This run uses the ASAP7 PDK with modified .lib files. The gates' delay, capacitance and power values were changed, so the results differ from those of the original ASAP7. The other PDK files (.lef, .gds, wire RC) are unchanged.

$ cat src/rtl/irq_priority_ctrl.sv
// irq_priority_ctrl: registered nested-priority interrupt controller with per-source edge/level latching
module irq_priority_ctrl #(
  parameter int NUM_IRQ = 8,
  parameter int ID_W = $clog2(NUM_IRQ),
  parameter logic [NUM_IRQ-1:0] EDGE_MASK = {NUM_IRQ{1'b0}}
) (
  input  logic               clk,
  input  logic               rst_n,
  input  logic [NUM_IRQ-1:0] irq_in,
  input  logic [NUM_IRQ-1:0] irq_mask,
  input  logic               int_ack,
  input  logic               eoi,
  output logic               int_req,
  output logic [ID_W-1:0]    int_id,
  output logic [NUM_IRQ-1:0] pending_o,
  output logic [NUM_IRQ-1:0] in_service_o,
  output logic               any_pending
);
  typedef enum logic {IDLE, REQ} state_t;
  state_t state;
  logic [NUM_IRQ-1:0] irq_q, pending, in_service, set_ev, ack_vec, eoi_vec, offerable;
  logic [ID_W-1:0] cand, top;
  logic cand_v, top_v, eligible, ack_ok;
  assign offerable = pending & ~irq_mask;
  always_comb begin
    cand_v = 1'b0;
    cand = '0;
    top_v = 1'b0;
    top = '0;
    for (int i = 0; i < NUM_IRQ; i++) begin
      if (offerable[i]) begin
        cand_v = 1'b1;
        cand = ID_W'(i);
      end
      if (in_service[i]) begin
        top_v = 1'b1;
        top = ID_W'(i);
      end
    end
  end
  // a pending source may only preempt if it outranks everything already in service
  assign eligible = cand_v & (~top_v | (cand > top));
  assign ack_ok = (state == REQ) & int_ack;
  assign ack_vec = ack_ok ? (NUM_IRQ'(1) << int_id) : '0;
  assign eoi_vec = (eoi & top_v) ? (NUM_IRQ'(1) << top) : '0;
  assign set_ev = irq_in & ((~irq_q & EDGE_MASK) | (~in_service & ~EDGE_MASK));
  always_ff @(posedge clk or negedge rst_n)
    if (!rst_n) begin
      irq_q <= '0;
      pending <= '0;
      in_service <= '0;
      state <= IDLE;
      int_req <= 1'b0;
      int_id <= '0;
    end else begin
      irq_q <= irq_in;
      pending <= set_ev | (pending & ~ack_vec);
      in_service <= (in_service & ~eoi_vec) | ack_vec;
      if (state == IDLE) begin
        if (eligible) begin
          state <= REQ;
          int_req <= 1'b1;
          int_id <= cand;
        end
      end else if (int_ack) begin
        state <= IDLE;
        int_req <= 1'b0;
      end
    end
  assign pending_o = pending;
  assign in_service_o = in_service;
  assign any_pending = |offerable;
endmodule

$ cat config.mk
export PLATFORM = asap7
export DESIGN_NAME = irq_priority_ctrl
export DESIGN_NICKNAME = d
export VERILOG_FILES = /design/src/rtl/irq_priority_ctrl.sv
export SDC_FILE = /design/constraint.sdc
export NUM_CORES = 1
export LEC_CHECK = 0
export BC_NLDM_LIB_FILES = /design/modified/asap7sc7p5t_AO_RVT_FF_nldm_211120.lib /design/modified/asap7sc7p5t_INVBUF_RVT_FF_nldm_220122.lib /design/modified/asap7sc7p5t_OA_RVT_FF_nldm_211120.lib /design/modified/asap7sc7p5t_SIMPLE_RVT_FF_nldm_211120.lib /design/modified/asap7sc7p5t_SEQ_RVT_FF_nldm_220123.lib
export BUFFER_PORTS_ARGS = -buffer_cell BUFx2_ASAP7_75t_R
export CAP_MARGIN = 10
export CELL_PAD_IN_SITES_DETAIL_PLACEMENT = 1
export CELL_PAD_IN_SITES_GLOBAL_PLACEMENT = 2
export CORE_ASPECT_RATIO = 1.2
export CORE_MARGIN = 2
export CORE_UTILIZATION = 31
export CORNER = BC
export DETAILED_ROUTE_END_ITERATION = 10
export GPL_ROUTABILITY_DRIVEN = 0
export PLACE_DENSITY_LB_ADDON = 0.2
export SLEW_MARGIN = 0
export SYNTH_ARGS = -nofsm -noshare
export SYNTH_HDL_FRONTEND = slang
export SYNTH_SLANG_ARGS = --single-unit
$ cat constraint.sdc
# times in ps, capacitances in fF
create_clock -name clk -period 300 [get_ports clk]
set_clock_uncertainty 15 [all_clocks]
set_input_delay 75 -clock clk [delete_from_list [all_inputs] [get_ports clk]]
set_output_delay 75 -clock clk [all_outputs]
set_load 2 [all_outputs]
$ cat asap7_excerpts/config.mk
# From asap7/config.mk (excerpt)
# A value set with ?= is a default, which the design's own settings replace.
export DONT_USE_CELLS          = *x1p*_ASAP7* *xp*_ASAP7*
export DONT_USE_CELLS          += SDF* ICG*
export IO_PLACER_H             ?= M4
export IO_PLACER_V             ?= M5
export PLACE_DENSITY ?= 0.60
export MIN_ROUTING_LAYER       ?= M2
export MIN_CLK_ROUTING_LAYER   ?= M4
export MAX_ROUTING_LAYER       ?= M7
$ cat asap7_excerpts/tech.lef
# From asap7/lef/asap7_tech_1x_201209.lef (excerpt)
LAYER M2
  TYPE ROUTING ;
  DIRECTION HORIZONTAL ;
  WIDTH 0.018 ;
  PITCH 0.045 0.036 ;
END M2
LAYER M3
  TYPE ROUTING ;
  DIRECTION VERTICAL ;
  PITCH 0.036 ;
  WIDTH 0.018 ;
END M3
LAYER M4
  TYPE ROUTING ;
  DIRECTION HORIZONTAL ;
  PITCH 0.048 ;
  WIDTH 0.024 ;
END M4
LAYER M5
  TYPE ROUTING ;
  DIRECTION VERTICAL ;
  PITCH 0.048 ;
  WIDTH 0.024 ;
END M5
LAYER M6
  TYPE ROUTING ;
  DIRECTION HORIZONTAL ;
  PITCH 0.064 ;
  WIDTH 0.032 ;
END M6
LAYER M7
  TYPE ROUTING ;
  DIRECTION VERTICAL ;
  PITCH 0.064 ;
  WIDTH 0.032 ;
  TYPE ROUTING ;
  DIRECTION VERTICAL ;
END M7
# From asap7/lef/asap7sc7p5t_28_R_1x_220121a.lef (excerpt)
SITE asap7sc7p5t
  CLASS CORE ;
  SIZE 0.054 BY 0.270 ;
END asap7sc7p5t
$ cat asap7_excerpts/setRC.tcl
# From asap7/setRC.tcl (excerpt)
# kohm/um and fF/um, for estimates until the routed wires are extracted.
set_layer_rc -layer M2 -resistance 4.62311E-02 -capacitance 1.84542E-01
set_layer_rc -layer M3 -resistance 3.63251E-02 -capacitance 1.53955E-01
set_layer_rc -layer M4 -resistance 2.03083E-02 -capacitance 1.89434E-01
set_layer_rc -layer M5 -resistance 1.93005E-02 -capacitance 1.71593E-01
set_layer_rc -layer M6 -resistance 1.18619E-02 -capacitance 1.76146E-01
set_layer_rc -layer M7 -resistance 1.25311E-02 -capacitance 1.47030E-01
set_wire_rc -signal -resistance 3.23151E-02 -capacitance 1.73323E-01
set_wire_rc -clock -resistance 5.13971E-02 -capacitance 1.44549E-01
$ cat asap7_excerpts/modified/cells.lib
/* modified .lib: these are not the original PDK's values */
/* An excerpt, not the whole library; the values are the modified ones that the flow read. Cells:
   for some kinds of gate, the type with the most total area after synthesis of the first run. It
   also covers part of the worst setup path after layout of the first run. Some of that path's arcs
   have their delay table, with only the index points near the path's slews and loads. Of an arc's
   conditions, only those that set its delay on the path are kept. Further tables are examples, with
   their first few index points only. Units and nominal conditions, the same in each file, are given
   once. Everything else is left out. */
/* /design/modified/asap7sc7p5t_AO_RVT_FF_nldm_211120.lib (modified) */
library (asap7sc7p5t_AO_RVT_FF_nldm_211120) {
  delay_model : table_lookup;
  capacitive_load_unit (1,ff);
  leakage_power_unit : "1pW";
  time_unit : "1ps";
  voltage_unit : "1V";
  input_threshold_pct_fall : 50;
  input_threshold_pct_rise : 50;
  nom_voltage : 0.77;
  output_threshold_pct_fall : 50;
  output_threshold_pct_rise : 50;
  slew_lower_threshold_pct_fall : 10;
  slew_lower_threshold_pct_rise : 10;
  slew_upper_threshold_pct_fall : 90;
  slew_upper_threshold_pct_rise : 90;
  lu_table_template (delay_template_7x7_x1) {
    variable_1 : input_net_transition;
    variable_2 : total_output_net_capacitance;
  }
  power_lut_template (power_template_7x7_x1) {
    variable_1 : input_transition_time;
    variable_2 : total_output_net_capacitance;
  }
  cell (AO22x1_ASAP7_75t_R) {
    area : 0.13122;
    leakage_power () {
      value : 40.9702;
    }
    pin (Y) {
      direction : output;
      function : "(A1 * A2) + (B1 * B2)";
      timing () {
        related_pin : "A1";
        timing_sense : positive_unate;
        timing_type : combinational;
        cell_rise (delay_template_7x7_x1) {
          index_1 ("5, 10");
          index_2 ("0.72, 1.44");
          values ( \
            "29.0508, 33.6963", \
            "30.8509, 35.4903" \
          );
        }
      }
      internal_power () {
        related_pin : "B2";
        when : "(!A1 * !A2 * B1)";
        rise_power (power_template_7x7_x1) {
          index_1 ("5, 10, 20");
          index_2 ("0.72, 1.44");
          values ( \
            "0.111279, 0.115829", \
            "0.107503, 0.111788", \
            "0.104158, 0.107023" \
          );
        }
      }
    }
    pin (A1) {
      direction : input;
      capacitance : 0.402667;
    }
    pin (A2) {
      direction : input;
      capacitance : 0.43756;
    }
    pin (B1) {
      direction : input;
      capacitance : 0.426301;
    }
    pin (B2) {
      direction : input;
      capacitance : 0.452145;
    }
  }
}
/* /design/modified/asap7sc7p5t_INVBUF_RVT_FF_nldm_220122.lib (modified) */
library (asap7sc7p5t_INVBUF_RVT_FF_nldm_211120) {
  lu_table_template (delay_template_7x7_x1) {
    variable_1 : input_net_transition;
    variable_2 : total_output_net_capacitance;
  }
  power_lut_template (power_template_7x7_x1) {
    variable_1 : input_transition_time;
    variable_2 : total_output_net_capacitance;
  }
  cell (BUFx2_ASAP7_75t_R) {
    area : 0.0729;
    leakage_power () {
      value : 47.8382;
    }
    pin (Y) {
      direction : output;
      function : "A";
    }
    pin (A) {
      direction : input;
      capacitance : 0.703991;
    }
  }
  cell (BUFx3_ASAP7_75t_R) {
    area : 0.08748;
    pin (Y) {
      direction : output;
      function : "A";
      timing () {
        related_pin : "A";
        timing_sense : positive_unate;
        timing_type : combinational;
        cell_fall (delay_template_7x7_x1) {
          index_1 ("10, 20, 40");
          index_2 ("1.44, 2.88, 5.76");
          values ( \
            "22.6143, 25.2573, 29.7011", \
            "27.6725, 30.3093, 34.7614", \
            "35.1893, 38.0373, 42.6869" \
          );
        }
      }
    }
    pin (A) {
      direction : input;
      capacitance : 0.846086;
    }
  }
  cell (INVx1_ASAP7_75t_R) {
    area : 0.04374;
    leakage_power () {
      value : 28.0499;
    }
    pin (Y) {
      direction : output;
      function : "!A";
      timing () {
        related_pin : "A";
        timing_sense : negative_unate;
        timing_type : combinational;
        cell_rise (delay_template_7x7_x1) {
          index_1 ("5, 10");
          index_2 ("0.72, 1.44, 2.88");
          values ( \
            "9.06059, 12.5058, 19.2519", \
            "11.639, 15.4394, 22.1552" \
          );
        }
      }
      internal_power () {
        related_pin : "A";
        rise_power (power_template_7x7_x1) {
          index_1 ("5, 10, 20");
          index_2 ("0.72, 1.44, 2.88");
          values ( \
            "0.118647, 0.122195, 0.125107", \
            "0.114236, 0.116372, 0.118533", \
            "0.115777, 0.116611, 0.117308" \
          );
        }
      }
    }
    pin (A) {
      direction : input;
      capacitance : 0.622182;
    }
  }
}
/* /design/modified/asap7sc7p5t_OA_RVT_FF_nldm_211120.lib (modified) */
library (asap7sc7p5t_OA_RVT_FF_nldm_211120) {
  lu_table_template (delay_template_7x7_x1) {
    variable_1 : input_net_transition;
    variable_2 : total_output_net_capacitance;
  }
  cell (OAI22x1_ASAP7_75t_R) {
    area : 0.1458;
    leakage_power () {
      value : 54.0351;
    }
    pin (Y) {
      direction : output;
      function : "(!A1 * !A2) + (!B1 * !B2)";
      timing () {
        related_pin : "A2";
        timing_sense : negative_unate;
        timing_type : combinational;
        when : "(!A1 * B1 * !B2)";
        cell_fall (delay_template_7x7_x1) {
          index_1 ("10, 20, 40");
          index_2 ("0.72, 1.44, 2.88, 5.76");
          values ( \
            "14.7796, 17.4468, 22.65, 32.8435", \
            "18.2737, 21.7084, 27.8393, 38.2738", \
            "22.6479, 27.21, 35.2553, 48.1719" \
          );
        }
      }
    }
    pin (A1) {
      direction : input;
      capacitance : 1.2695;
    }
    pin (A2) {
      direction : input;
      capacitance : 1.4153;
    }
    pin (B1) {
      direction : input;
      capacitance : 1.17065;
    }
    pin (B2) {
      direction : input;
      capacitance : 1.32422;
    }
  }
}
/* /design/modified/asap7sc7p5t_SIMPLE_RVT_FF_nldm_211120.lib (modified) */
library (asap7sc7p5t_SIMPLE_RVT_FF_nldm_250407) {
  lu_table_template (delay_template_7x7) {
    variable_1 : input_net_transition;
    variable_2 : total_output_net_capacitance;
  }
  cell (AND2x2_ASAP7_75t_R) {
    area : 0.08748;
    cell_leakage_power : 62.1449;
    leakage_power () {
      value : 62.1449;
    }
    pin (Y) {
      direction : output;
      function : "(A * B)";
      timing () {
        related_pin : "A";
        timing_sense : positive_unate;
        timing_type : combinational;
        cell_rise (delay_template_7x7) {
          index_1 ("5, 10");
          index_2 ("1.44, 2.88, 5.76");
          values ( \
            "16.1258, 18.887, 23.6501", \
            "17.2021, 19.9607, 24.7176" \
          );
        }
      }
    }
    pin (A) {
      direction : input;
      capacitance : 0.706909;
    }
    pin (B) {
      direction : input;
      capacitance : 0.721264;
    }
  }
  cell (NAND2x1_ASAP7_75t_R) {
    area : 0.08748;
    cell_leakage_power : 34.3207;
    leakage_power () {
      value : 34.3207;
    }
    pin (Y) {
      direction : output;
      function : "(!A) + (!B)";
      timing () {
        related_pin : "A";
        timing_sense : negative_unate;
        timing_type : combinational;
        cell_rise (delay_template_7x7) {
          index_1 ("5, 10");
          index_2 ("0.72, 1.44, 2.88");
          values ( \
            "8.45288, 10.6353, 14.8777", \
            "10.2394, 12.4349, 16.7062" \
          );
        }
      }
    }
    pin (A) {
      direction : input;
      capacitance : 1.39188;
    }
    pin (B) {
      direction : input;
      capacitance : 1.39391;
    }
  }
  cell (NOR2x1_ASAP7_75t_R) {
    area : 0.08748;
    cell_leakage_power : 41.7443;
    leakage_power () {
      value : 41.7443;
    }
    pin (Y) {
      direction : output;
      function : "(!A * !B)";
      timing () {
        related_pin : "A";
        timing_sense : negative_unate;
        timing_type : combinational;
        cell_rise (delay_template_7x7) {
          index_1 ("5, 10, 20");
          index_2 ("0.72, 1.44");
          values ( \
            "8.03138, 10.2675", \
            "9.47399, 11.7814", \
            "11.3325, 14.0836" \
          );
        }
      }
    }
    pin (A) {
      direction : input;
      capacitance : 1.15481;
    }
    pin (B) {
      direction : input;
      capacitance : 1.17044;
    }
  }
  cell (OR3x1_ASAP7_75t_R) {
    area : 0.08748;
    cell_leakage_power : 37.8595;
    leakage_power () {
      value : 37.8595;
    }
    pin (Y) {
      direction : output;
      function : "(A) + (B) + (C)";
    }
    pin (A) {
      direction : input;
      capacitance : 0.862877;
    }
    pin (B) {
      direction : input;
      capacitance : 0.809407;
    }
    pin (C) {
      direction : input;
      capacitance : 0.853074;
    }
  }
  cell (OR4x2_ASAP7_75t_R) {
    area : 0.11664;
    pin (Y) {
      direction : output;
      function : "(A) + (B) + (C) + (D)";
      timing () {
        related_pin : "C";
        timing_sense : positive_unate;
        timing_type : combinational;
        cell_fall (delay_template_7x7) {
          index_1 ("40, 80, 160");
          index_2 ("1.44, 2.88");
          values ( \
            "59.8101, 65.0928", \
            "68.4099, 73.8845", \
            "83.3499, 89.0525" \
          );
        }
      }
    }
    pin (A) {
      direction : input;
      capacitance : 0.867178;
    }
    pin (B) {
      direction : input;
      capacitance : 0.81044;
    }
    pin (C) {
      direction : input;
      capacitance : 0.807422;
    }
    pin (D) {
      direction : input;
      capacitance : 0.831224;
    }
  }
  cell (TIEHIx1_ASAP7_75t_R) {
    area : 0.04374;
    cell_leakage_power : 0.492962;
    leakage_power () {
      value : 0.492962;
    }
    pin (H) {
      direction : output;
      function : "1";
    }
  }
}
/* /design/modified/asap7sc7p5t_SEQ_RVT_FF_nldm_220123.lib (modified) */
library (asap7sc7p5t_SEQ_RVT_FF_nldm_220123) {
  lu_table_template (delay_template_7x7) {
    variable_1 : input_net_transition;
    variable_2 : total_output_net_capacitance;
  }
  power_lut_template (passive_power_template_7x1) {
    variable_1 : input_transition_time;
  }
  cell (DFFASRHQNx1_ASAP7_75t_R) {
    area : 0.37908;
    leakage_power () {
      value : 89.6154;
    }
    pin (QN) {
      direction : output;
      function : "IQN";
      timing () {
        related_pin : "CLK";
        timing_sense : non_unate;
        timing_type : rising_edge;
        cell_rise (delay_template_7x7) {
          index_1 ("40, 80");
          index_2 ("2.88, 5.76, 11.52");
          values ( \
            "65.3633, 76.9772, 96.7618", \
            "71.5391, 83.146, 102.941" \
          );
        }
      }
    }
    pin (CLK) {
      direction : input;
      capacitance : 0.543404;
      internal_power () {
        when : "(!D * !RESETN * !SETN * !QN)";
        rise_power (passive_power_template_7x1) {
          index_1 ("5, 10, 20");
          values ( \
            "0.32781, 0.323067, 0.318473" \
          );
        }
      }
    }
    pin (D) {
      direction : input;
      capacitance : 0.673303;
    }
    pin (RESETN) {
      direction : input;
      capacitance : 0.867142;
    }
    pin (SETN) {
      direction : input;
      capacitance : 1.25762;
    }
    ff (IQN,IQNN) {
      clear : "!SETN";
      clocked_on : "CLK";
      next_state : "!D";
      preset : "!RESETN";
    }
  }
}
# results with the modified .lib
==> Word level (Yosys, flattened, before mapping) <==
Index checks and enable logic that the tools add are counted.
{ "op_classes": {"n_addsub": 0, "mul": 0, "div": 0, "n_lt_le_gt_ge": 1, "n_eq_ne": 1, "shift": 2, "muxes": 38, "bitwise_logic": 16, "reduce_logical": 4} }
{ "op_table": {"columns": ["op", "n"], "rows": [
  ["$and 8x8->8", 4],
  ["$not 8->8", 4],
  ["$mux 3", 10],
  ["$mux 1", 24],
  ["$mux 8", 2],
  ["$or 8x8->8", 2],
  ["$shl 1x3->8 const A", 2],
  ["$reduce_or 8->1", 1],
  ["$mux 2", 2],
  ["$reduce_and 2->1", 2],
  ["$and 1x1->1", 3],
  ["$gt 3x3->1", 1],
  ["$ne 2x2->1 const B", 1],
  ["$not 1->1", 2],
  ["$reduce_bool 2->1", 1],
  ["$or 1x1->1", 1]
]} }
{ "word_totals": {"regBits": 21, "latchBits": 0, "ramBits": 0, "rom_bits": 0, "in_bits": 20, "out_inout_bits": 21, "elab_cells": 67, "memories": 0} }

==> Depth between registers and ports, before layout <==
Gate-level depths: netlist of the first run.
{ "depth": {"word_depth": 14, "mapped_depth": 7, "ltp_nobuf": 5} }

==> Least setup slack after synthesis of the first run <==
OpenSTA, ideal clock, no wires.
{ "synth_timing": {"path_kind": "input to register", "from": "in irq_mask[2]", "to": "reg int_id[2]", "setup_ps": 9.4, "arrival_ps": 313.7, "required_time_ps": 275.6, "slack_ps": -38.0, "path_stages": 6, "n_path_buf": 1, "path_cell_list": "OR2x2 -> AO32x1 -> AO222x2 -> BUFx2 -> AO211x2 -> OA211x2"} }
{ "synth_between": {"elab_chain_cells": 12, "elab_cells_between_ends": 18, "classes_between": "order compare (1); mux (12); bitwise (4); reduce/logical (1)"} }
{ "synth_lines": {"columns": ["element", "line", "rtl"], "rows": [
  ["start, declared", "10", "input logic [NUM_IRQ-1:0] irq_mask,"],
  ["$not 8->8 (*)", "24", "assign offerable = pending & ~irq_mask;"],
  ["$and 8x8->8 (*)", "24", null],
  ["$mux 2", "31", "if (offerable[i]) begin"],
  ["$mux 3 (5 in series)", "31", null],
  ["$gt 3x3->1", "42", "assign eligible = cand_v & (~top_v | (cand > top));"],
  ["$or 1x1->1", "42", null],
  ["$and 1x1->1 (*)", "42", null],
  ["$reduce_and 2->1 (no line) (*)", null, null],
  ["end signal, assigned", "63", "int_id <= cand;"],
  ["end, declared", "14", "output logic [ID_W-1:0] int_id,"]
]} }
Mark *: on every way between the ends. The rest lies on a longest branch, timed or not.
A chain may end at the register's enable or synchronous reset.

==> Worst setup path after layout of the first run <==
{ "layout_timing": {"from": "reg pending[2], in the netlist pending_o[2]", "to": "out any_pending"} }
{ "layout_between": {"elab_chain_cells": 2} }
{ "layout_lines": {"columns": ["element", "line", "rtl"], "rows": [
  ["start, declared", "21", "logic [NUM_IRQ-1:0] irq_q, pending, in_service, set_ev, ack_vec, eoi_vec, offerable;"],
  ["start signal, assigned", "57", "pending <= set_ev | (pending & ~ack_vec);"],
  ["$and 8x8->8", "24", null],
  ["$reduce_or 8->1", "72", "assign any_pending = |offerable;"],
  ["end, declared", "17", "output logic any_pending"]
]} }
No other way between the ends.

==> Use of the excerpt's cells after synthesis of the first run <==
{ "synth_cells_by_type": {"columns": ["cell", "n", "area_um2"], "rows": [
  ["DFFASRHQNx1", 21, 7.961],
  ["INVx1", 26, 1.137],
  ["AO22x1", 8, 1.050],
  ["OAI22x1", 6, 0.875],
  ["OR3x1", 10, 0.875],
  ["NAND2x1", 8, 0.700],
  ["AND2x2", 5, 0.437],
  ["NOR2x1", 4, 0.350],
  ["BUFx2", 3, 0.219],
  ["BUFx3", 2, 0.175],
  ["OR4x2", 1, 0.117],
  ["TIEHIx1", 1, 0.044],
  ["types not in the excerpt (25)", 61, 7.305],
  ["total", 156, 21.243]
]} }

==> Slew, load and delay along the final worst setup path of the first run <==
Extracted parasitics: loads include the wires, and delays are computed at the effective capacitance, not at the whole load.
{ "layout_path_start": {"path_kind": "register to output", "launch_clock_arrival_ps": 63.2} }
{ "layout_path_arcs": {"columns": ["cell", "pins", "edges", "input_wire_delay_ps", "in_slew_ps", "fanout", "load_cap_fF", "arc_delay_ps"], "rows": [
  ["DFFASRHQNx1", "CLK -> QN", "rise -> rise", 0.0, 49.9, 3, 3.20, 68.0],
  ["OAI22x1", "A2 -> Y", "rise -> fall", 0.4, 35.7, 2, 2.75, 32.7],
  ["OR4x2", "C -> Y", "fall -> fall", 0.7, 41.0, 2, 2.66, 64.2],
  ["BUFx3", "A -> Y", "fall -> fall", 0.6, 25.4, 1, 2.24, 31.1]
]} }
{ "layout_path_end": {"arrival_ps": 261.3, "required_time_ps": 210.0, "slack_ps": -51.3} }

# results with the modified .lib
==> results of run 1 <==
-- logic make-up after synthesis --
| family | count (synthesis) | synth area share, % |
|---|---|---|
| AND/OR/NAND/NOR | 45 | 20.3 |
| AO/OA/AOI/OAI | 55 | 33.7 |
| flip-flops | 21 | 37.5 |
| other | 1 | 0.206 |
| buffers and inverters | 34 | 8.30 |
-- worst register-to-register path: stages, from the launching register on --
cell and delay, ps:
DFFASRHQNx1 69, OAI22x1 31, BUFx3 39, BUFx3 27
NOR3x1 13, AO31x2 53, BUFx3 34, OR4x1 22
AND4x1 24
-- synth_stat cells (all sizes together), types with 2 or more instances --
cell type / count
OA21: 5
OAI22: 6
OR4: 2
BUF: 6
OR2: 5
AO211: 3
OR3: 10
DFFASRHQN: 21
AO22: 9
NAND2: 9
AND2: 5
NOR2: 4
OAI21: 6
AOI221: 2
AOI22: 2
INV: 28
AO32: 3
AO21: 11
AND4: 4
OA211: 3
AND5: 3
-- per-layer routing --
metal | part of all wire, % | wire length [um]
M6 | 0 | 0
M5 | 2.9 | 19
M7 | 0 | 0
M3 | 52 | 344
M2 | 36 | 236
M4 | 8.7 | 57
-- worst max path at each step --
| stage | slack, ps | to | cells past startpoint |
|---|---|---|---|
| 6_report | -51 | any_pending | 3 |
| 4_1_cts | -53 | any_pending | 3 |
| 3_3_place_gp | -59 | int_id[2] | 7 |
| 5_1_grt | -58 | any_pending | 3 |
| 2_1_floorplan | -32 | int_id[2] | 5 |
| 3_5_place_dp | -63 | int_id[2] | 7 |
-- state kept, by name, indices dropped and copies added, names as in the netlist --
| signal | count |
|---|---|
| in_service_o | 8 |
| pending_o | 8 |
| int_req | 1 |
| state | 1 |
| int_id | 3 |
-- cell usage in the layout (no fill, tap or decap), types with 2 or more instances in the layout --
cell type,count
BUFx2,39
BUFx3,39
DFFASRHQNx1,21
TIEHIx1,21
INVx1,18
AO21x1,11
OR3x1,10
INVx2,9
NAND2x1,8
AO22x1,8
OAI21x1,6
OAI22x1,6
AND2x2,5
OA21x2,5
BUFx6f,5
OR2x2,4
NOR2x1,4
AND4x1,4
AO32x1,3
AND5x1,3
OA211x2,3
AO211x2,3
AOI221x1,2
AOI22x1,2
-- area by class of cell --
class | instances | area, um2
clock buffers | 4 | 0.452
inverters | 28 | 1.41
fillers | 474 | 33.5
well taps | 64 | 1.87
repair buffers | 80 | 6.77
tie cells | 21 | 0.919
flip-flops and latches | 21 | 7.96
multi-input cells | 100 | 11.5
-- report_power, final --
group / total (W) / switching [W] / internal (W) / leakage, nW
Clock: 0.0000674 / 0.0000396 / 0.0000278 / 0.197
Sequential: 0.000190 / 0.0000435 / 0.000146 / 1.18
Combinational: 0.000598 / 0.000340 / 0.000258 / 8.67
-- timing repair --
item,in CTS,in global routing
gates resized for setup,7,8
setup buffers,8,3
endpoints found under the setup margin,10,12
pin swaps,11,9
-- per-stage QoR --
step                      hold slack (ps)  power, W  cells  worst slack, ps
after detailed placement             48.6  0.000759    303            -62.6
after floorplan                      39.4  0.000592    176            -31.8
after global routing                 9.42  0.000888    318            -58.2
final                                9.42  0.000855    318            -51.3
after global placement               48.1  0.000751    303            -59.0
after CTS                            10.6  0.000848    315            -53.3
==> flow_metrics.py, run 1 <==
metrics = {
    "outcome": {
        "status": "finished with violations",
        "violations": "negative setup slack",
    },
    "min_path": {
        "min_path_type": "input port to async pin",
    },
    "power_and_ir_drop": {
        "pwr_density_cell_nw_per_um2": 27700,
        "vdd_drop_max_v": 0.00449,
        "p_leak_nw": 10.1,
    },
    "die": {
        "rows": 32,
        "dieArea_um2": 151,
        "die_h_um": 13.1,
        "die_w_um": 11.6,
        "core_um2": 64.4,
        "start_util_pct": 33.0,
        "io_pins": 41,
    },
    "finish": {
        "antennaDiodeCount": 0,
        "area_growth_pct": 45.2,
        "fin_area_um2": 30.9,
        "drive_gt1_share_pct": 48.0,
        "final_core_util_pct": 47.9,
        "layout.nets": 275,
    },
    "sta": {
        "finalSetupTns_ps": -250,
        "final.setup.worst_slack_ps": -51.3,
        "relSlewSlack_pct": 62.1,
        "period_needed_ps": 351,
        "setup_violations": 6,
        "rsz0062_at_grt": "yes",
        "hold_violations": 0,
        "finalCritPeriodShare_pct": 117,
        "report.final.slew_viol_count": 0,
        "fmax_mhz": 2850,
        "worstMarginPinSlew_ps": 121,
    },
    "detailed_routing": {
        "wl_per_cell_um": 2.07,
        "drt_iter0_drc": 22,
        "vias": 1928,
        "drc": 0,
        "wl_um": 657,
        "via_per_inst": 6.06,
        "ant_nets": 0,
        "drtPass1Iterations": 2,
    },
    "global_route": {
        "grt_pass1_wl_um": 1010,
        "grt.overflow.total": 0,
        "grt_usage_pct": 5.27,
        "grt_pass1_vias": 1856,
        "grtUsagem3_pct": 11.9,
        "grt.busiest_layer": "M3",
        "grtUsagem4_pct": 2.12,
        "grt_max_degree": 22,
        "use_m2_pct": 10.1,
    },
    "job": {
        "max_cap_viol_count": 0,
    },
    "worst_setup_path": {
        "path_class": "flop to primary output",
        "reg2reg_depth": 8,
        "critPathCaptureType": "primary output",
        "critical-path-top-delay-family": "flip-flops",
        "r2r-end": "int_id[0]",
        "worstPathRequired_ps": 210,
        "arrival_ps": 261,
        "crit_buf_inv": 1,
        "slowest_stage": "DFFASRHQNx1",
        "r2r_start": "pending_o[6]",
        "setup.worst_path.start": "pending_o[2]",
        "start_kind": "flop",
        "reg2reg_slack_ps": -44,
        "path_cells": "OAI22x1, OR4x2, BUFx3",
        "slowest_delay_ps": 68,
        "path_max_fanout": 3,
    },
    "synthesis": {
        "ys_warn_count": 1,
        "postSynthCellCount": 156,
        "synthDistinctLibCells": 37,
        "synth_seq_cells": 21,
        "synth_flop_cell": "DFFASRHQNx1",
        "async_reset_ff_share_pct": 100,
        "synth.top_cells.by_area": "DFFASRHQNx1 37%, INVx1 5.4%, AO22x1 4.9%, AO21x1 4.5%, OAI22x1 4.1%",
        "avgSynthCellArea_um2": 0.136,
        "yosysTopAreaCellShare_pct": 37.5,
        "seq_area_frac_synth_pct": 37.5,
        "yosysTopAreaCell": "DFFASRHQNx1",
        "syn_area_um2": 21.2,
    },
    "clocking": {
        "holdBufCountCts": 0,
        "cts_buffer_depth": 2,
        "clk_pin_slew_ps": 53,
        "clk_latency_ps": 65,
        "cts_tree": "built",
        "clock-sinks": 21,
        "cts_max_level": 1,
        "cts_buffers": 3,
        "clock-root-buffer": "BUFx2",
    },
    "placed_design": {
        "placed_cell_area_um2": 29.1,
        "dp_hpwl_um": 542,
        "io_buffers": 40,
    },
}
No activity file was read; power rests on OpenSTA's default activity.
==> run 2, diff against run 1 <==
Settings changed: CORE_ASPECT_RATIO 1.2 to 0.9.
# results with the modified .lib
==> flow_metrics.py, run 2 (synthesis results as in run 1) <==
metrics = {
    "die": {
        "io_pins": 41,
        "die_w_um": 12.7,
        "core_um2": 65.3,
        "dieArea_um2": 151,
        "die_h_um": 11.9,
        "rows": 28,
        "start_util_pct": 32.5,
    },
    "finish": {
        "fin_area_um2": 30.3,
        "layout.nets": 273,
        "nFillCells": 455,
        "final_common_cell": "BUFx2",
        "area_growth_pct": 42.8,
        "drive_gt1_share_pct": 48.4,
        "antennaDiodeCount": 0,
        "layout_common_cells": "39 x BUFx2, 37 x BUFx3, 21 x DFFASRHQNx1, 21 x TIEHIx1, 17 x INVx1",
    },
    "placed_design": {
        "placed_cell_area_um2": 28.5,
        "io_buffers": 40,
        "dp_hpwl_um": 548,
    },
    "power_and_ir_drop": {
        "vdd_drop_max_v": 0.00476,
        "p_leak_nw": 9.84,
        "pwr_density_cell_nw_per_um2": 27600,
    },
    "worst_setup_path": {
        "path_max_fanout": 3,
        "slowest_stage": "DFFASRHQNx1",
        "slowest_delay_ps": 68,
        "path_class": "flop to primary output",
        "arrival_ps": 255,
        "reg2reg_slack_ps": -41,
        "critPathCaptureType": "primary output",
        "worstPathRequired_ps": 210,
        "path_cells": "OAI22x1, OR4x2, BUFx3",
        "start_kind": "flop",
    },
    "sta": {
        "setup_violations": 8,
        "final.setup.worst_slack_ps": -44.6,
        "worstMarginPinSlew_ps": 125,
        "finalSetupTns_ps": -236,
        "relSlewSlack_pct": 61.0,
        "report.final.slew_viol_count": 0,
        "rsz0062_at_grt": "yes",
        "hold_violations": 0,
        "finalCritPeriodShare_pct": 115,
        "fmax_mhz": 2900,
        "period_needed_ps": 345,
    },
    "detailed_routing": {
        "drc": 0,
        "vias": 1977,
        "via_per_inst": 6.42,
        "ant_nets": 0,
        "m3WireLength_um": 309,
        "wl_per_cell_um": 2.23,
        "m4WireLength_um": 64,
        "wl_um": 687,
        "wl_m2_um": 284,
        "drtPass1Iterations": 2,
        "drt_iter0_drc": 45,
    },
    "outcome": {
        "violations": "negative setup slack",
        "status": "finished with violations",
    },
    "global_route": {
        "grt_max_degree": 22,
        "grt_usage_pct": 5.49,
        "grt_pass1_vias": 1969,
        "grt_pass1_wl_um": 1050,
        "grt.overflow.total": 0,
    },
    "job": {
        "max_cap_viol_count": 0,
    },
    "clocking": {
        "cts_max_level": 1,
        "cts_buffer_depth": 2,
        "clk_pin_slew_ps": 46,
        "clock-sinks": 21,
        "cts_buffers": 3,
        "cts_tree": "built",
        "clock-root-buffer": "BUFx2",
        "clk_latency_ps": 64,
    },
    "min_path": {
        "min_path_type": "input port to async pin",
    },
}
[run 2: timing repair]
| item | CTS | global route |
|---|---|---|
| hold endpoints to repair | 0 | 0 |
| setup endpoints to repair | 11 | 15 |
| pin swaps | 16 | 5 |
| setup buffers | 9 | 3 |
| resized for setup | 14 | 10 |
| hold buffers | 0 | 0 |
| gates cloned | 1 | 0 |
[run 2: metrics by stage]
step	worst slack [ps]	total power (W)	std cells	hold slack, ps	util, %
detailed placement	-61.4	0.000747	291	43.8	43.6
finish	-44.6	0.000838	308	14.5	46.4
global placement	-55.8	0.000739	291	42.3	43.6
CTS	-49.2	0.000827	305	14.3	45.7
floorplan	-31.8	0.000592	176	39.4	-
global route	-56.8	0.000871	308	14.7	46.4
[run 2: cell type report]
class	instances	area, um2	share of cell area [%]
multi-input cells	100	11.5	37.9
well taps	56	1.63	5.38
repair buffers	78	6.59	21.7
flip-flops and latches	21	7.96	26.3
clock buffers	3	0.219	0.721
inverters	28	1.47	4.86
clock inverters	1	0.0437	0.144
tie cells	21	0.919	3.03
[run 2: path summary, 6_finish.rpt]
check,cells past startpoint,from,end
max reg2reg,6,pending_o[5],int_id[1]
min in group clk,2,irq_in[4],pending_o[4]
min reg2reg,1,in_service_o[0],in_service_o[0]
max in group asynchronous,1,rst_n,pending_o[7]
min,1,rst_n,int_req
max,3,pending_o[2],any_pending
[run 2: critical path, delay by kind of cell (launching register included)]
| family | cells | cell delay (ps) |
|---|---|---|
| flip-flops | 1 | 68 |
| AO/OA/AOI/OAI | 1 | 31 |
| buffers and inverters | 1 | 31 |
| AND/OR/NAND/NOR | 1 | 63 |
[run 2: power by group]
group          switching (W)  total [W]  internal [W]
clock network      0.0000369  0.0000478     0.0000109
logic               0.000344   0.000600      0.000256
registers          0.0000447   0.000191      0.000146
total               0.000425   0.000838      0.000413
[run 2: layer usage]
metal | vias to the layer above | GRT usage [%] | part of all wire [%]
M1 | 735 | - | -
M2 | 1112 | 12.3 | 41
M3 | 106 | 10.5 | 45
M4 | 24 | 2.22 | 9.3
M5 | 0 | 1.76 | 4.2
M6 | 0 | 0 | 0
M7 | - | 0 | 0
==> run 3, diff against run 2 <==
Settings changed: CORE_MARGIN 2 to default.
# results with the modified .lib
==> flow_metrics.py, run 3 (synthesis results as in run 1) <==
metrics = {
    "die": {
        "start_util_pct": 32.3,
        "die_w_um": 10.7,
        "rows": 28,
        "core_um2": 65.7,
        "dieArea_um2": 106,
        "die_h_um": 9.85,
        "io_pins": 41,
    },
    "detailed_routing": {
        "vias": 1995,
        "wl_per_cell_um": 2.02,
        "via_per_inst": 6.35,
        "top_layer": "M5",
        "wl_m2_um": 266,
        "drc": 0,
        "drtPass1Iterations": 3,
        "m4WireLength_um": 44,
        "wl_um": 635,
        "drt_iter0_drc": 49,
        "ant_nets": 0,
        "m3WireLength_um": 305,
    },
    "finish": {
        "drive_gt1_share_pct": 48.8,
        "multiInputGateArea_um2": 11.5,
        "final_common_cell": "BUFx3",
        "seq_area_um2": 7.96,
        "layout.nets": 279,
        "layoutNonFillerInstCount": 314,
        "antennaDiodeCount": 0,
        "nFillCells": 481,
        "layout_common_cells": "42 x BUFx3, 36 x BUFx2, 21 x DFFASRHQNx1, 21 x TIEHIx1, 19 x INVx1",
        "area_growth_pct": 46.9,
    },
    "power_and_ir_drop": {
        "pwr_density_cell_nw_per_um2": 27300,
        "vdd_drop_max_v": 0.00546,
        "p_leak_nw": 10.7,
    },
    "worst_setup_path": {
        "start_kind": "flop",
        "worstPathRequired_ps": 210,
        "setup.worst_path.start": "pending_o[4]",
        "path_max_fanout": 4,
        "arrival_ps": 265,
        "r2r_start": "pending_o[6]",
        "critPathCaptureType": "primary output",
        "path_class": "flop to primary output",
    },
    "min_path": {
        "min_path_type": "input port to async pin",
    },
    "job": {
        "max_cap_viol_count": 0,
    },
    "placed_design": {
        "dp_hpwl_um": 507,
        "io_buffers": 40,
        "numPlacedInstances": 294,
        "dp_slack_ps": -61.0,
    },
    "sta": {
        "relSlewSlack_pct": 60.8,
        "period_needed_ps": 355,
        "rsz0062_at_grt": "yes",
        "worstMarginPinSlew_ps": 125,
        "finalCritPeriodShare_pct": 118,
        "hold_ws_ps": 9.47,
        "hold_violations": 0,
        "final.setup.worst_slack_ps": -54.9,
        "report.final.slew_viol_count": 0,
        "setup_violations": 10,
        "fmax_mhz": 2820,
    },
    "clocking": {
        "cts_max_level": 1,
        "clk_pin_slew_ps": 57,
        "cts_tree": "built",
        "cts_buffer_depth": 2,
        "clk_latency_ps": 66,
        "clock-sinks": 21,
        "cts_buffers": 3,
        "clock-root-buffer": "BUFx2",
    },
    "global_route": {
        "grt_max_degree": 22,
        "grt.overflow.total": 0,
        "grt_usage_pct": 7.63,
        "grt_pass1_vias": 1969,
        "grt_pass1_wl_um": 1020,
    },
    "outcome": {
        "violations": "negative setup slack",
        "status": "finished with violations",
    },
}
==> run 3: cell count changes in the layout (fill, tap and decap cells not counted), moves of 2 or more <==
cell | before | now
BUFx3 | 37 | 42
INVx2 | 10 | 5
BUFx2 | 39 | 36
BUFx6f | 5 | 8
INVx1 | 17 | 19
INVx3 | 0 | 2
==> run 3: area by class of cell <==
| type | instances | share of cell area (%) |
|---|---|---|
| Inverter | 28 | 4.67 |
| Tap cell | 56 | 5.23 |
| Multi-Input combinational cell | 100 | 37.0 |
| Tie cell | 21 | 2.94 |
| Timing Repair Buffer | 84 | 23.6 |
| Sequential cell | 21 | 25.5 |
| Clock inverter | 1 | 0.327 |
| Clock buffer | 3 | 0.701 |
==> run 3: repair_timing <==
action                                  in CTS  in global routing
pin swaps                                   14                  2
hold buffers                                 0                  0
setup buffers                               14                  3
endpoints found under the hold margin        0                  0
gates resized for setup                     25                  8
endpoints found under the setup margin      11                 14
==> run 3: path summary, 6_finish.rpt <==
kind                                    to  slack (ps)  cells past startpoint
max                            any_pending         -55                      3
min                        in_service_o[1]           9                      1
max reg2reg                      int_id[2]         -50                      6
min reg2reg                in_service_o[0]          43                      1
max in group asynchronous        int_id[0]         227                      1
min in group clk              pending_o[4]          16                      2
==> run 3: critical path, stage by stage (launching register included) <==
cell and delay [ps]:
DFFASRHQNx1 71, OAI22x1 32, OR4x2 64, BUFx3 30
==> run 3: through the flow <==
stage / utilization [%] / area [um2] / power (W) / setup TNS, ps
2_1_floorplan: - / 22.3 / 0.000592 / -93.7
3_3_place_gp: 43.5 / 28.6 / 0.000734 / -301
3_5_place_dp: 43.5 / 28.6 / 0.000743 / -331
4_1_cts: 46.9 / 30.8 / 0.000841 / -306
5_1_grt: 47.5 / 31.2 / 0.000886 / -419
6_report: 47.5 / 31.2 / 0.000852 / -313
==> run 3: per-layer routing <==
| layer | global-route usage [%] | vias up |
|---|---|---|
| M4 | 1.80 | 21 |
| M7 | 0 | - |
| M6 | 0 | 0 |
| M2 | 19.0 | 1118 |
| M1 | - | 747 |
| M3 | 14.6 | 109 |
| M5 | 1.83 | 0 |
==> run 3: power by group <==
part	leakage (nW)	switching [W]	internal, W
Combinational	9.33	0.000345	0.000263
Sequential	1.18	0.0000422	0.000147
Clock	0.142	0.0000421	0.0000133
